### config.mk
export PLATFORM = ihp-sg13g2
export DESIGN_NAME = alarm_controller
export DESIGN_NICKNAME = d
export VERILOG_FILES = /design/src/rtl/alarm_controller.sv
export SDC_FILE = /design/constraint.sdc
export NUM_CORES = 1
export LEC_CHECK = 0
export BUFFER_PORTS_ARGS = -buffer_cell sg13g2_buf_2
export CORE_MARGIN = 20
export CORE_UTILIZATION = 57
export DETAILED_ROUTE_END_ITERATION = 16
export GPL_TIMING_DRIVEN = 0
export PLACE_DENSITY = 0.88
export SETUP_SLACK_MARGIN = 0.4
export SKIP_CTS_REPAIR_TIMING = 1
export SYNTH_ARGS = -nofsm -noshare
export SYNTH_HDL_FRONTEND = slang
export SYNTH_SLANG_ARGS = --single-unit
### constraint.sdc
create_clock -name clk -period 1.9 [get_ports clk]
set_clock_uncertainty 0.05 [all_clocks]
set_input_delay 0.285 -clock clk [delete_from_list [all_inputs] [get_ports clk]]
set_output_delay 0.285 -clock clk [all_outputs]
set_load 0.1 [all_outputs]
### src/rtl/alarm_controller.sv
// Alarm scheduler: BCD alarm time edit, match detect,
// ring / snooze / stop sequencing in the 1 Hz domain.
module alarm_controller #(
  parameter int SNOOZE_MIN     = 5,
  parameter int RING_TIMEOUT_S = 60,
  parameter int MAX_SNOOZE     = 3
) (
  input  logic       clk,
  input  logic       rst_n,
  input  logic       tick_1s,
  input  logic [1:0] hour_ten,
  input  logic [3:0] hour_unit,
  input  logic [3:0] min_ten,
  input  logic [3:0] min_unit,
  input  logic [3:0] sec_ten,
  input  logic [3:0] sec_unit,
  input  logic       alarm_en,
  input  logic       set_mode,
  input  logic       sel,
  input  logic       up,
  input  logic       down,
  input  logic       snooze,
  input  logic       stop,
  output logic [1:0] alm_hour_ten,
  output logic [3:0] alm_hour_unit,
  output logic [3:0] alm_min_ten,
  output logic [3:0] alm_min_unit,
  output logic       field_sel,
  output logic       ringing,
  output logic       snoozing,
  output logic [1:0] state
);

  localparam int SNZ_W = $clog2(SNOOZE_MIN * 60 + 1);
  localparam int USE_W = $clog2(MAX_SNOOZE + 1);
  localparam logic [SNZ_W-1:0] SNZ_LOAD = SNZ_W'(SNOOZE_MIN * 60);
  localparam logic [USE_W-1:0] USE_MAX = USE_W'(MAX_SNOOZE);
  localparam logic [7:0] RING_MAX = 8'(RING_TIMEOUT_S);

  typedef enum logic [1:0] {
    IDLE    = 2'd0,
    ARMED   = 2'd1,
    RINGING = 2'd2,
    SNOOZE  = 2'd3
  } state_t;

  state_t           st, st_n;
  logic [7:0]       ring_cnt, ring_n;
  logic [SNZ_W-1:0] snz_cnt, snz_n;
  logic [USE_W-1:0] use_cnt, use_n;
  logic             match_c, match_q, match_ev;

  logic [1:0] ht_n;
  logic [3:0] hu_n, mt_n, mu_n;
  logic       fs_n;

  assign state = st;

  assign match_c = alarm_en && !set_mode &&
                   hour_ten == alm_hour_ten &&
                   hour_unit == alm_hour_unit &&
                   min_ten == alm_min_ten &&
                   min_unit == alm_min_unit &&
                   sec_ten == 4'd0 &&
                   sec_unit == 4'd0;
  assign match_ev = match_c && !match_q;

  // Next alarm digits from the edit buttons, BCD per digit
  always_comb begin
    ht_n = alm_hour_ten;
    hu_n = alm_hour_unit;
    mt_n = alm_min_ten;
    mu_n = alm_min_unit;
    fs_n = field_sel;
    if (set_mode) begin
      if (sel) fs_n = ~field_sel;
      if (up && !down) begin
        if (!field_sel) begin
          if (alm_hour_ten == 2'd2 &&
              alm_hour_unit == 4'd3) begin
            ht_n = 2'd0;
            hu_n = 4'd0;
          end else if (alm_hour_unit == 4'd9) begin
            ht_n = alm_hour_ten + 2'd1;
            hu_n = 4'd0;
          end else begin
            hu_n = alm_hour_unit + 4'd1;
          end
        end else begin
          if (alm_min_unit == 4'd9) begin
            mu_n = 4'd0;
            mt_n = (alm_min_ten == 4'd5) ?
                   4'd0 : alm_min_ten + 4'd1;
          end else begin
            mu_n = alm_min_unit + 4'd1;
          end
        end
      end else if (down && !up) begin
        if (!field_sel) begin
          if (alm_hour_ten == 2'd0 &&
              alm_hour_unit == 4'd0) begin
            ht_n = 2'd2;
            hu_n = 4'd3;
          end else if (alm_hour_unit == 4'd0) begin
            ht_n = alm_hour_ten - 2'd1;
            hu_n = 4'd9;
          end else begin
            hu_n = alm_hour_unit - 4'd1;
          end
        end else begin
          if (alm_min_unit == 4'd0) begin
            mu_n = 4'd9;
            mt_n = (alm_min_ten == 4'd0) ?
                   4'd5 : alm_min_ten - 4'd1;
          end else begin
            mu_n = alm_min_unit - 4'd1;
          end
        end
      end
    end
  end

  // Alarm time and edited-field registers
  always_ff @(posedge clk or negedge rst_n) begin
    if (!rst_n) begin
      alm_hour_ten  <= 2'd0;
      alm_hour_unit <= 4'd6;
      alm_min_ten   <= 4'd0;
      alm_min_unit  <= 4'd0;
      field_sel     <= 1'b0;
    end else begin
      alm_hour_ten  <= ht_n;
      alm_hour_unit <= hu_n;
      alm_min_ten   <= mt_n;
      alm_min_unit  <= mu_n;
      field_sel     <= fs_n;
    end
  end

  // Ring / snooze sequencing and its counters
  always_comb begin
    st_n   = st;
    ring_n = ring_cnt;
    snz_n  = snz_cnt;
    use_n  = use_cnt;
    if (!alarm_en) begin
      st_n   = IDLE;
      ring_n = '0;
      snz_n  = '0;
      use_n  = '0;
    end else begin
      unique case (st)
        IDLE: st_n = ARMED;
        ARMED: begin
          if (match_ev) begin
            st_n   = RINGING;
            ring_n = '0;
            use_n  = '0;
          end
        end
        RINGING: begin
          if (set_mode || stop) begin
            st_n = ARMED;
          end else if (snooze) begin
            if (use_cnt < USE_MAX) begin
              st_n  = SNOOZE;
              snz_n = SNZ_LOAD;
              use_n = use_cnt + USE_W'(1);
            end else begin
              st_n = ARMED;
            end
          end else if (tick_1s) begin
            ring_n = ring_cnt + 8'd1;
            if (ring_n == RING_MAX) st_n = ARMED;
          end
        end
        SNOOZE: begin
          if (set_mode || stop) begin
            st_n = ARMED;
          end else if (tick_1s) begin
            snz_n = snz_cnt - SNZ_W'(1);
            if (snz_cnt == SNZ_W'(1)) begin
              st_n   = RINGING;
              ring_n = '0;
            end
          end
        end
        default: st_n = IDLE;
      endcase
    end
  end

  // State, counters, match history and decoded outputs
  always_ff @(posedge clk or negedge rst_n) begin
    if (!rst_n) begin
      st       <= IDLE;
      ring_cnt <= '0;
      snz_cnt  <= '0;
      use_cnt  <= '0;
      match_q  <= 1'b0;
      ringing  <= 1'b0;
      snoozing <= 1'b0;
    end else begin
      st       <= st_n;
      ring_cnt <= ring_n;
      snz_cnt  <= snz_n;
      use_cnt  <= use_n;
      match_q  <= match_c;
      ringing  <= (st_n == RINGING);
      snoozing <= (st_n == SNOOZE);
    end
  end

endmodule

Word level (Yosys, flattened, before mapping)
Cells that the tools add are included.
- register bits after elaboration: 39
- input port bits: 32
- word-level logic and storage cells: 157
- add/sub/neg operators: 11
- $lt $le $gt $ge: 1
- equality and inequality tests: 34
- mux-type cells: 63
- bitwise logic cells: 1
- reduce and logical (&&, ||, !) cells: 35
- operators by type and width (kind ; number):
    $mux W4 ; 22
    $mux W8 ; 8
    $mux W9 ; 6
    $mux W2 ; 23
    $ne A3 B3 Y1 const B ; 9
    $pmux W8 S3 ; 1
    $logic_not A4 Y1 ; 5
    $pmux W9 S2 ; 1
    $reduce_and A6 Y1 ; 3
    $add A4 B1 Y4 const B ; 3
    $eq A4 B4 Y1 ; 3
    $logic_and A1 B1 Y1 ; 12
    $sub A4 B1 Y4 const B ; 3
    $eq A2 B2 Y1 const B ; 5
    $eq A9 B1 Y1 const B ; 1
    $ne A3 B1 Y1 const B ; 3
    $sub A9 B1 Y9 const B ; 1
    $add A8 B1 Y8 const B ; 1
    $eq A4 B4 Y1 const B ; 2
    $eq A8 B6 Y1 const B ; 1
    $ne A2 B2 Y1 const B ; 4
    $pmux W2 S4 ; 1
    $reduce_and A4 Y1 ; 2
    $reduce_and A8 Y1 ; 1
    other kinds (18) ; 24

Depth between registers and ports, before layout
Gate-level depths: netlist of run 1.
- word-level depth: 13
- gate-level depth with buffers: 7

Worst setup path after synthesis of run 1
OpenSTA, ideal clock, no wires.
- kind: register to register
- from: reg alm_min_unit[2]
- to: reg ring_cnt[0]
- setup time: 123 ps
- data arrival time: 1606 ps
- setup slack: 120 ps
- cell stages (with the launch flop): 8
- path buffers: 1
- period minus slack after synthesis: 1780 ps
- cell sequence: dfrbpq_1 -> buf_16 -> xor2_1 -> nor4_1 -> nand4_1 -> nor4_2 -> o21ai_1 -> mux2_1
- cells in the longest elaborated chain, start to end: 7
- ends and longest elaborated chain (what ; line ; source):
    from (decl) ; 27 ; output logic [3:0] alm_min_unit,
    from (signal assigned) ; 135 ; alm_min_unit <= mu_n;
    $eq A4 B4 Y1 ; 63 ; min_unit == alm_min_unit &&
    $logic_and A1 B1 Y1 ; 62 ; min_ten == alm_min_ten &&
    $logic_and A1 B1 Y1 ; 63 ;
    $logic_and A1 B1 Y1 ; 64 ; sec_ten == 4'd0 &&
    $logic_and A1 B1 Y1 ; 66 ; assign match_ev = match_c && !match_q;
    $ne A3 B3 Y1 (no source line) ; -- ;
    $reduce_and A8 Y1 (no source line) ; -- ;
    to (signal assigned) ; 205 ; ring_cnt <= ring_n;
    to (decl) ; 48 ; logic [7:0] ring_cnt, ring_n;
Every way passes these cells.
A chain may end at the register's enable or synchronous reset.

Worst setup path in the final report of run 1
- from: reg alm_hour_ten[1]
- to: reg ring_cnt[0]
- cells in the longest elaborated chain, start to end: 10
- ends and longest elaborated chain (what ; line ; source):
    from (decl) ; 24 ; output logic [1:0] alm_hour_ten,
    from (signal assigned) ; 132 ; alm_hour_ten <= ht_n;
    $eq A2 B2 Y1 ; 60 ; hour_ten == alm_hour_ten &&
    $logic_and A1 B1 Y1 ; 59 ; assign match_c = alarm_en && !set_mode &&
    $logic_and A1 B1 Y1 ; 60 ;
    $logic_and A1 B1 Y1 ; 61 ; hour_unit == alm_hour_unit &&
    $logic_and A1 B1 Y1 ; 62 ;
    $logic_and A1 B1 Y1 ; 63 ;
    $logic_and A1 B1 Y1 ; 64 ;
    $logic_and A1 B1 Y1 ; 66 ;
    $ne A3 B3 Y1 (no source line) ; -- ;
    $reduce_and A8 Y1 (no source line) ; -- ;
Every way passes these cells.

==> results of run 1 <==
==> where the power goes <==
group | switching [W] | internal (W) | total [W]
sequential | 0.0000920 | 0.00130 | 0.00139
combinational | 0.000871 | 0.000481 | 0.00135
clock | 0.000194 | 0.000205 | 0.000399
total | 0.00116 | 0.00199 | 0.00315
==> area by class of cell <==
type / count / share of cell area
clock inverter: 1 / 0.0009242
clock buffer: 14 / 0.02834
timing repair buffer: 87 / 0.1312
sequential: 39 / 0.3287
multi-input combinational: 268 / 0.4587
buffer: 15 / 0.03635
inverter: 17 / 0.01571
==> state kept, by name, summed over array words and instances (netlist names) <==
name and cells:
ring_cnt 8, alm_hour_ten 2, state 2, field_sel 1, snoozing 1, ringing 1, use_cnt 2, alm_min_ten 4
alm_min_unit 4, match_q 1, snz_cnt 9, alm_hour_unit 4
==> kinds of logic (layout without fill, tap and decap cells) <==
logic type / after synthesis / in the layout / synth area share
flops: 39 / 39 / 0.3954
mux: 3 / 3 / 0.01127
simple gates: 163 / 163 / 0.3098
compound gates: 82 / 82 / 0.1701
buf+inv: 32 / 134 / 0.05332
xor+xnor: 20 / 20 / 0.06008
==> cell usage in the layout, fill, tap and decap left out, drive strengths merged <==
cell,netlist,routed
a221oi,5,5
nor2b,9,9
or3,2,2
a21oi,21,21
or4,2,2
nor4,11,11
nand3,17,17
or2,7,7
buf,15,116
nand2,34,34
nor3,13,13
xnor2,14,14
xor2,6,6
o21ai,41,41
and3,5,5
nand3b,8,8
nand4,12,12
a22oi,2,2
nor2,21,21
and2,10,10
a21o,13,13
inv,17,18
nand2b,12,12
mux2,3,3
dfrbpq,39,39
==> routing by layer <==
| metal | vias to the layer above | global-route usage |
|---|---|---|
| Metal3 | 102 | 0.1147 |
| Metal4 | 0 | 0 |
| Metal2 | 1286 | 0.2208 |
| Metal5 | - | 0 |
| Metal1 | 1428 | - |
==> worst max-delay path: stages (launching register included) <==
cell      delay, ns
dfrbpq_2       0.20
buf_1          0.15
nor2b_1        0.10
nor4_1         0.16
nand4_1        0.17
buf_2          0.12
nor4_2         0.20
o21ai_1        0.11
buf_4          0.11
mux2_1         0.11
==> metrics by stage <==
stage | instances | area, µm² | TNS (ns) | total power [W]
4_1_cts | 426 | 5703 | -0.01056 | 0.003074
3_3_place_gp | 389 | 5371 | 0 | 0.002601
6_report | 441 | 5890 | 0 | 0.003146
5_1_grt | 441 | 5890 | 0 | 0.003280
3_5_place_dp | 411 | 5530 | 0 | 0.002679
2_1_floorplan | 339 | 4917 | 0 | 0.002379
==> worst max path at each step <==
stage | startpoint | endpoint | cells after the start
6_report | alm_hour_ten[1] | ring_cnt[0] | 9
5_1_grt | alm_hour_ten[1] | ring_cnt[5] | 9
4_1_cts | alm_min_unit[2] | ring_cnt[0] | 8
3_5_place_dp | alm_min_unit[2] | ring_cnt[0] | 8
3_3_place_gp | min_unit[2] | ring_cnt[0] | 7
2_1_floorplan | alm_min_unit[2] | ring_cnt[0] | 7
==> reports/results.txt, run 1 <==
status -> complete, no violations
Netlist cell types -> 29
RePlAce Congestion -> 0.5373
number of global-route vias before repair -> 2618
worst endpoint data arrival time -> 1.66 ns
Peak VDD IR -> 5.073 mV
FF+latch area -> 0.001936 mm²
core box area -> 0.007971 mm²
CTS root buf -> buf_4
routed vias -> 2816
drt drc -> 0
Synth area leaders -> dfrbpq_1, o21ai_1, nand2_1
synth-to-layout area growth -> 21.89%
dominant synthesized flop cell -> dfrbpq_1
register area share after synthesis -> 0.3954
top cells by count, synth -> o21ai_1, dfrbpq_1, nand2_1
Metal3 Routed Length -> 4215 µm
Metal4 wire length -> 460 µm
# port buffers -> 50
CP Class -> flip-flop to flip-flop
filler instances -> 362
Synth warnings -> 1
DIE AREA -> 0.01744 mm²
R2R setup slack -> 0.29 ns
first-pass detailed-route iteration total -> 4
CP endpoint kind -> flip-flop
Worst Hold End -> field_sel
I/O Pins -> 51
max_slew headroom -> 0.8677
Clock Pin Slew Worst Setup and Hold Paths -> 0.05 ns
synthesized area per cell -> 14.25 µm²
Detailed Place HPWL -> 8006 µm
DRT Metal2 WL -> 5680 µm
GRT overflow -> 0
WP data required -> 1.95 ns
Final Critical Period -> 1.607 ns
Crit Reg-Reg Startpoint -> alm_hour_ten[1]
power per cell area -> 534.2 mW/mm²
final core utilization -> 0.7389
Yosys top cell area share -> 0.3954
first-pass GRT wire length -> 16170 µm
Max Transition Viols Final -> 0
row cnt -> 23
worst slack, placed -> 0.009460 ns
reg2reg path depth -> 9
Critical R2R Capture -> ring_cnt[0]
ANT cells -> 0
synthesized area -> 0.004832 mm²
CTS tree -> built
clk sinks -> 39
Yosys reg bits -> 39
Max Cap Viol -> 0
routed wire length -> 10360 µm
CP startpoint kind -> flip-flop
Mapped Cells -> 339
starting density of the core -> 0.6062
ANT nets after route -> 0
Worst Hold Margin -> 0.1973 ns
worst skew pair latency -> 0.22 ns
Die Y -> 132.1 µm
most frequent cell after synthesis -> o21ai_1
pin count of the biggest net entering global routing -> 9
syn nets -> 371
Top Layer Used -> Metal4
Worst-Margin Slew -> 0.3318 ns
# Taps -> 0
Final Hold Vio Count -> 0
setup slack after layout -> 0.2930 ns
CTS Buf Count -> 9
DR iter-0 viols -> 213
area of the multi-input gates -> 0.002702 mm²
Hold Startpoint -> sel
die width -> 132.1 µm
routed len/inst -> 23.48 µm
cell taking the most area after synthesis -> dfrbpq_1
# setup viols final -> 0
RSZ-0062 raised after global routing -> true
leak pwr -> 166.4 nW
GRT Util Overall -> 0.08043
layout cell share with drive strength beyond 1 -> 0.2177
Vias per Instance -> 6.385
fin nets -> 469
Final period util -> 0.8458
hold depth -> 3
Max Fanout on Critical Path -> 8
Max Fclk -> 0.6223 GHz
max-fanout violation count -> 0
H-tree depth -> 3
Hold Path Class -> input port to flip-flop
Max clock buf depth -> 2
initial antenna violation count -> 0
Power figures use the tool's default switching activity.
==> run 2, diff against run 1 <==
==> constraint.sdc (replaced) <==
create_clock -name clk -period 1.5 [get_ports clk]
set_clock_uncertainty 0.05 [all_clocks]
set_input_delay 0.225 -clock clk [delete_from_list [all_inputs] [get_ports clk]]
set_output_delay 0.225 -clock clk [all_outputs]
set_load 0.1 [all_outputs]
==> reports/results.txt, run 2 (synthesized netlist as in run 1, its figures left out) <==
status -> finished, violations left
failing checks -> setup timing
worst skew pair latency -> 0.23 ns
Tot Pwr -> 0.004481 W
Clock Pin Slew Worst Setup and Hold Paths -> 0.05 ns
number of global-route vias before repair -> 2604
CP Class -> flip-flop to flip-flop
ANT cells -> 0
initial antenna violation count -> 0
first-pass GRT wire length -> 15910 µm
WP data required -> 1.56 ns
# port buffers -> 50
layout cell share with drive strength beyond 1 -> 0.3215
CP endpoint kind -> flip-flop
sequential share of power -> 0.401
ANT nets after route -> 0
biggest regs -> snz_cnt (9), ring_cnt (8)
Max Fanout on Critical Path -> 8
worst endpoint data arrival time -> 1.65 ns
setup slack after layout -> -0.09185 ns
Clk pwr share -> 0.117
core box area -> 0.007971 mm²
DR iter-0 viols -> 223
CTS Buf Count -> 9
NetSw -> 0.001632 W
routed wire length -> 12080 µm
R2R setup slack -> -0.09 ns
most frequent cells in the layout -> buf_1, buf_2, o21ai_1, nand2_1, dfrbpq_2
Sum Neg Setup Slack -> -0.7525 ns
Worst Hold End -> field_sel
switching share of power -> 0.3641
FF+latch area -> 0.001947 mm²
RePlAce Congestion -> 0.5406
routed len/inst -> 25.21 µm
placed insts -> 411
fin nets -> 506
H-tree depth -> 3
GRT overflow -> 0
synth-to-layout area growth -> 38.45%
CP startpoint kind -> flip-flop
Hold Startpoint -> sel
clk sinks -> 39
Peak VDD IR -> 6.768 mV
die width -> 132.1 µm
area of the multi-input gates -> 0.002858 mm²
Die Y -> 132.1 µm
Vias per Instance -> 6.422
Max clock buf depth -> 2
GRT Util Overall -> 0.07985
max-fanout violation count -> 0
hold depth -> 3
Detailed Place HPWL -> 8061 µm
pin count of the biggest net entering global routing -> 9
first-pass detailed-route iteration total -> 4
Hold Path Class -> input port to flip-flop
P_int -> 0.002850 W
routed vias -> 3076
commonest non-fill, non-tap cell in the layout -> buf_1
starting density of the core -> 0.6062
filler instances -> 271
Worst Hold Margin -> 0.1584 ns
Final Critical Period -> 1.592 ns
Worst-Margin Slew -> 0.3381 ns
Max Transition Viols Final -> 0
CTS tree -> built
drt drc -> 0
leak pwr -> 141.7 nW
Final Non-Filler Cells -> 479
row cnt -> 23
Comb power frac -> 0.482
placed inst area -> 0.005628 mm²
Max Cap Viol -> 0
Largest register FFs -> 9
reg2reg path depth -> 9
# Taps -> 0
Critical R2R Capture -> ring_cnt[0]
# setup viols final -> 11
CTS root buf -> buf_4
Max Fclk -> 0.6282 GHz
I/O Pins -> 51
Final Hold Vio Count -> 0
RSZ-0062 raised after global routing -> true
largest reg by FF count -> snz_cnt
cell area after layout -> 0.006690 mm²
power per cell area -> 669.9 mW/mm²
Final period util -> 1.061
max_slew headroom -> 0.8652
DIE AREA -> 0.01744 mm²
Crit Reg-Reg Startpoint -> alm_min_unit[2]
-- run 2: critical path: stages, from the launching register on --
cell,delay [ns]
dfrbpq_2,0.21
buf_16,0.08
buf_16,0.07
xor2_1,0.10
nor4_2,0.16
nand4_1,0.23
nor4_2,0.24
o21ai_1,0.11
buf_4,0.11
mux2_1,0.11
-- run 2: power groups by stage --
stage               clock network, W  registers [W]  logic [W]
floorplan                          0        0.00224   0.000835
global placement                   0        0.00178    0.00157
detailed placement                 0        0.00179    0.00166
CTS                         0.000528        0.00178    0.00167
global route                0.000571        0.00180    0.00227
finish                      0.000523        0.00180    0.00216
-- run 2: final cells by class --
| cell class | instances | area share |
|---|---|---|
| buffer | 15 | 0.03987 |
| clock inverter | 1 | 0.0008137 |
| inverter | 17 | 0.01709 |
| clock buffer | 15 | 0.02604 |
| multi-input combinational | 268 | 0.4272 |
| sequential | 39 | 0.2910 |
| timing repair buffer | 124 | 0.1980 |
-- run 2: stage by stage --
step	utilization	worst slack, ns
after global routing	0.8393	-0.1859
final	0.8393	-0.09185
after global placement	0.6861	-0.2105
after detailed placement	0.7061	-0.2500
after CTS	0.7287	-0.2639
after floorplan	-	0.01112
-- run 2: how the worst max path moves through the flow --
stage,start,end,cells after the start
2_1_floorplan,alm_hour_unit[0],ring_cnt[0],7
3_3_place_gp,hour_unit[1],ring_cnt[0],7
3_5_place_dp,alm_hour_unit[1],ring_cnt[0],8
4_1_cts,alm_hour_unit[1],ring_cnt[0],8
5_1_grt,alm_min_unit[2],ring_cnt[0],9
6_report,alm_min_unit[2],ring_cnt[0],9
-- run 2: metal layers --
metal	wire length [µm]	vias to the layer above	part of all wire	track usage
Metal5	0	-	0	0
Metal4	922	0	0.076	0
Metal3	4706	158	0.39	0.1109
Metal2	6446	1422	0.53	0.2233
Metal1	-	1496	-	-
==> run 3, diff against run 2 <==
--- a/config.mk
+++ b/config.mk
@@ -6,8 +6,10 @@
 export NUM_CORES = 1
 export LEC_CHECK = 0
 export BUFFER_PORTS_ARGS = -buffer_cell sg13g2_buf_2
+export CELL_PAD_IN_SITES_DETAIL_PLACEMENT = 0
+export CELL_PAD_IN_SITES_GLOBAL_PLACEMENT = 2
 export CORE_MARGIN = 20
-export CORE_UTILIZATION = 57
+export CORE_UTILIZATION = 36
 export DETAILED_ROUTE_END_ITERATION = 16
 export GPL_TIMING_DRIVEN = 0
 export PLACE_DENSITY = 0.88
==> reports/results.txt, run 3 (synthesized netlist as in run 1, its figures left out) <==
status -> finished, violations left
failing checks -> setup timing
commonest non-fill, non-tap cell in the layout -> buf_2
ANT nets after route -> 0
CP startpoint kind -> flip-flop
Metal3 Routed Length -> 4659 µm
Final Critical Period -> 1.596 ns
Final period util -> 1.064
Setup crit end -> ring_cnt[1]
Clock Pin Slew Worst Setup and Hold Paths -> 0.05 ns
I/O Pins -> 51
RePlAce Congestion -> 0.5128
most frequent cells in the layout -> buf_2, buf_1, o21ai_1, nand2_1, dfrbpq_1
Critical R2R Capture -> ring_cnt[1]
# port buffers -> 50
H-tree depth -> 3
max-fanout violation count -> 0
first-pass detailed-route iteration total -> 4
setup slack after layout -> -0.09554 ns
Peak VDD IR -> 10.80 mV
filler instances -> 774
Max Fanout on Critical Path -> 8
Vias per Instance -> 5.967
placed insts -> 411
R2R setup slack -> -0.1 ns
cell area after layout -> 0.006470 mm²
Crit Reg-Reg Startpoint -> alm_min_unit[2]
Max Cap Viol -> 0
synth-to-layout area growth -> 33.91%
starting density of the core -> 0.3810
biggest regs -> snz_cnt (9), ring_cnt (8)
first-pass GRT wire length -> 16910 µm
# setup viols final -> 12
CTS tree -> built
DRT Metal2 WL -> 6555 µm
power per cell area -> 664.5 mW/mm²
GRT overflow -> 0
largest reg by FF count -> snz_cnt
CTS root buf -> buf_4
worst endpoint data arrival time -> 1.66 ns
max_slew headroom -> 0.8924
RSZ-0062 raised after global routing -> true
worst skew pair latency -> 0.23 ns
Sum Neg Setup Slack -> -0.8688 ns
fin nets -> 488
DR iter-0 viols -> 188
Worst Hold Margin -> 0.1242 ns
placed inst area -> 0.005628 mm²
leak pwr -> 420.8 nW
# Taps -> 0
row cnt -> 29
core box area -> 0.01268 mm²
clk sinks -> 39
Final Non-Filler Cells -> 461
routed wire length -> 11380 µm
Max clock buf depth -> 2
pin count of the biggest net entering global routing -> 9
Worst-Margin Slew -> 0.2697 ns
ANT cells -> 0
CTS Buf Count -> 9
routed vias -> 2751
Detailed Place HPWL -> 8344 µm
DIE AREA -> 0.02429 mm²
Max Transition Viols Final -> 0
Final Hold Vio Count -> 0
routed len/inst -> 24.67 µm
Max Fclk -> 0.6267 GHz
critical path startpoint -> alm_min_unit[2]
GRT Util Overall -> 0.06124
final core utilization -> 0.5102
CP endpoint kind -> flip-flop
layout cell share with drive strength beyond 1 -> 0.3189
Hold Path Class -> input port to flip-flop
CP Class -> flip-flop to flip-flop
reg2reg path depth -> 10
WP data required -> 1.56 ns
Metal4 wire length -> 160 µm
die width -> 155.9 µm
Die Y -> 155.9 µm
initial antenna violation count -> 0
number of global-route vias before repair -> 2666
Largest register FFs -> 9
drt drc -> 0
run 3: changes by cell type in the layout (fill, tap and decap cells not counted), sizes merged:
cell / delta
buf: -18
run 3: area by class of cell:
cell class | instances | area, µm² | share of cell area
Sequential cell | 39 | 1943 | 0.3003
Buffer | 15 | 264.9 | 0.04094
Inverter | 17 | 99.79 | 0.01542
Clock inverter | 1 | 5.443 | 0.0008413
Clock buffer | 15 | 174.2 | 0.02692
Timing Repair Buffer | 106 | 1145 | 0.1769
Multi-Input combinational cell | 268 | 2838 | 0.4386
run 3: worst min path at each step:
stage	startpoint	to	slack, ns	cells after the start
after floorplan	snz_cnt[8]	snz_cnt[8]	0.22	2
after global placement	snz_cnt[8]	snz_cnt[8]	0.23	2
after detailed placement	field_sel	field_sel	0.24	1
after CTS	sel	field_sel	0.11	3
after global routing	sel	field_sel	0.11	3
final	sel	field_sel	0.12	3
run 3: layer usage:
layer | up-vias | track usage | share of wire
Metal5 | - | 0 | 0
Metal4 | 0 | 0 | 0.014
Metal3 | 45 | 0.09549 | 0.41
Metal2 | 1237 | 0.1567 | 0.58
Metal1 | 1469 | - | -
run 3: critical path, stage by stage (launching register included):
cell and delay [ns]:
dfrbpq_2 0.20, buf_16 0.08, buf_16 0.07, xor2_1 0.10, nor4_2 0.18, nand4_1 0.13, buf_2 0.11, nor4_2 0.21
o21ai_1 0.12, buf_4 0.11, a21o_1 0.11
run 3: where the power goes:
part | internal, W | total, W | switching (W)
Combinational | 0.000845 | 0.00200 | 0.00115
Clock | 0.000267 | 0.000525 | 0.000257
Sequential | 0.00165 | 0.00178 | 0.000125
run 3: stage by stage:
stage	setup WS (ns)	power, W
after global placement	-0.2624	0.003394
after floorplan	0.01112	0.003075
final	-0.09554	0.004299
after CTS	-0.4534	0.003993
after global routing	-0.2106	0.004498
after detailed placement	-0.4339	0.003457
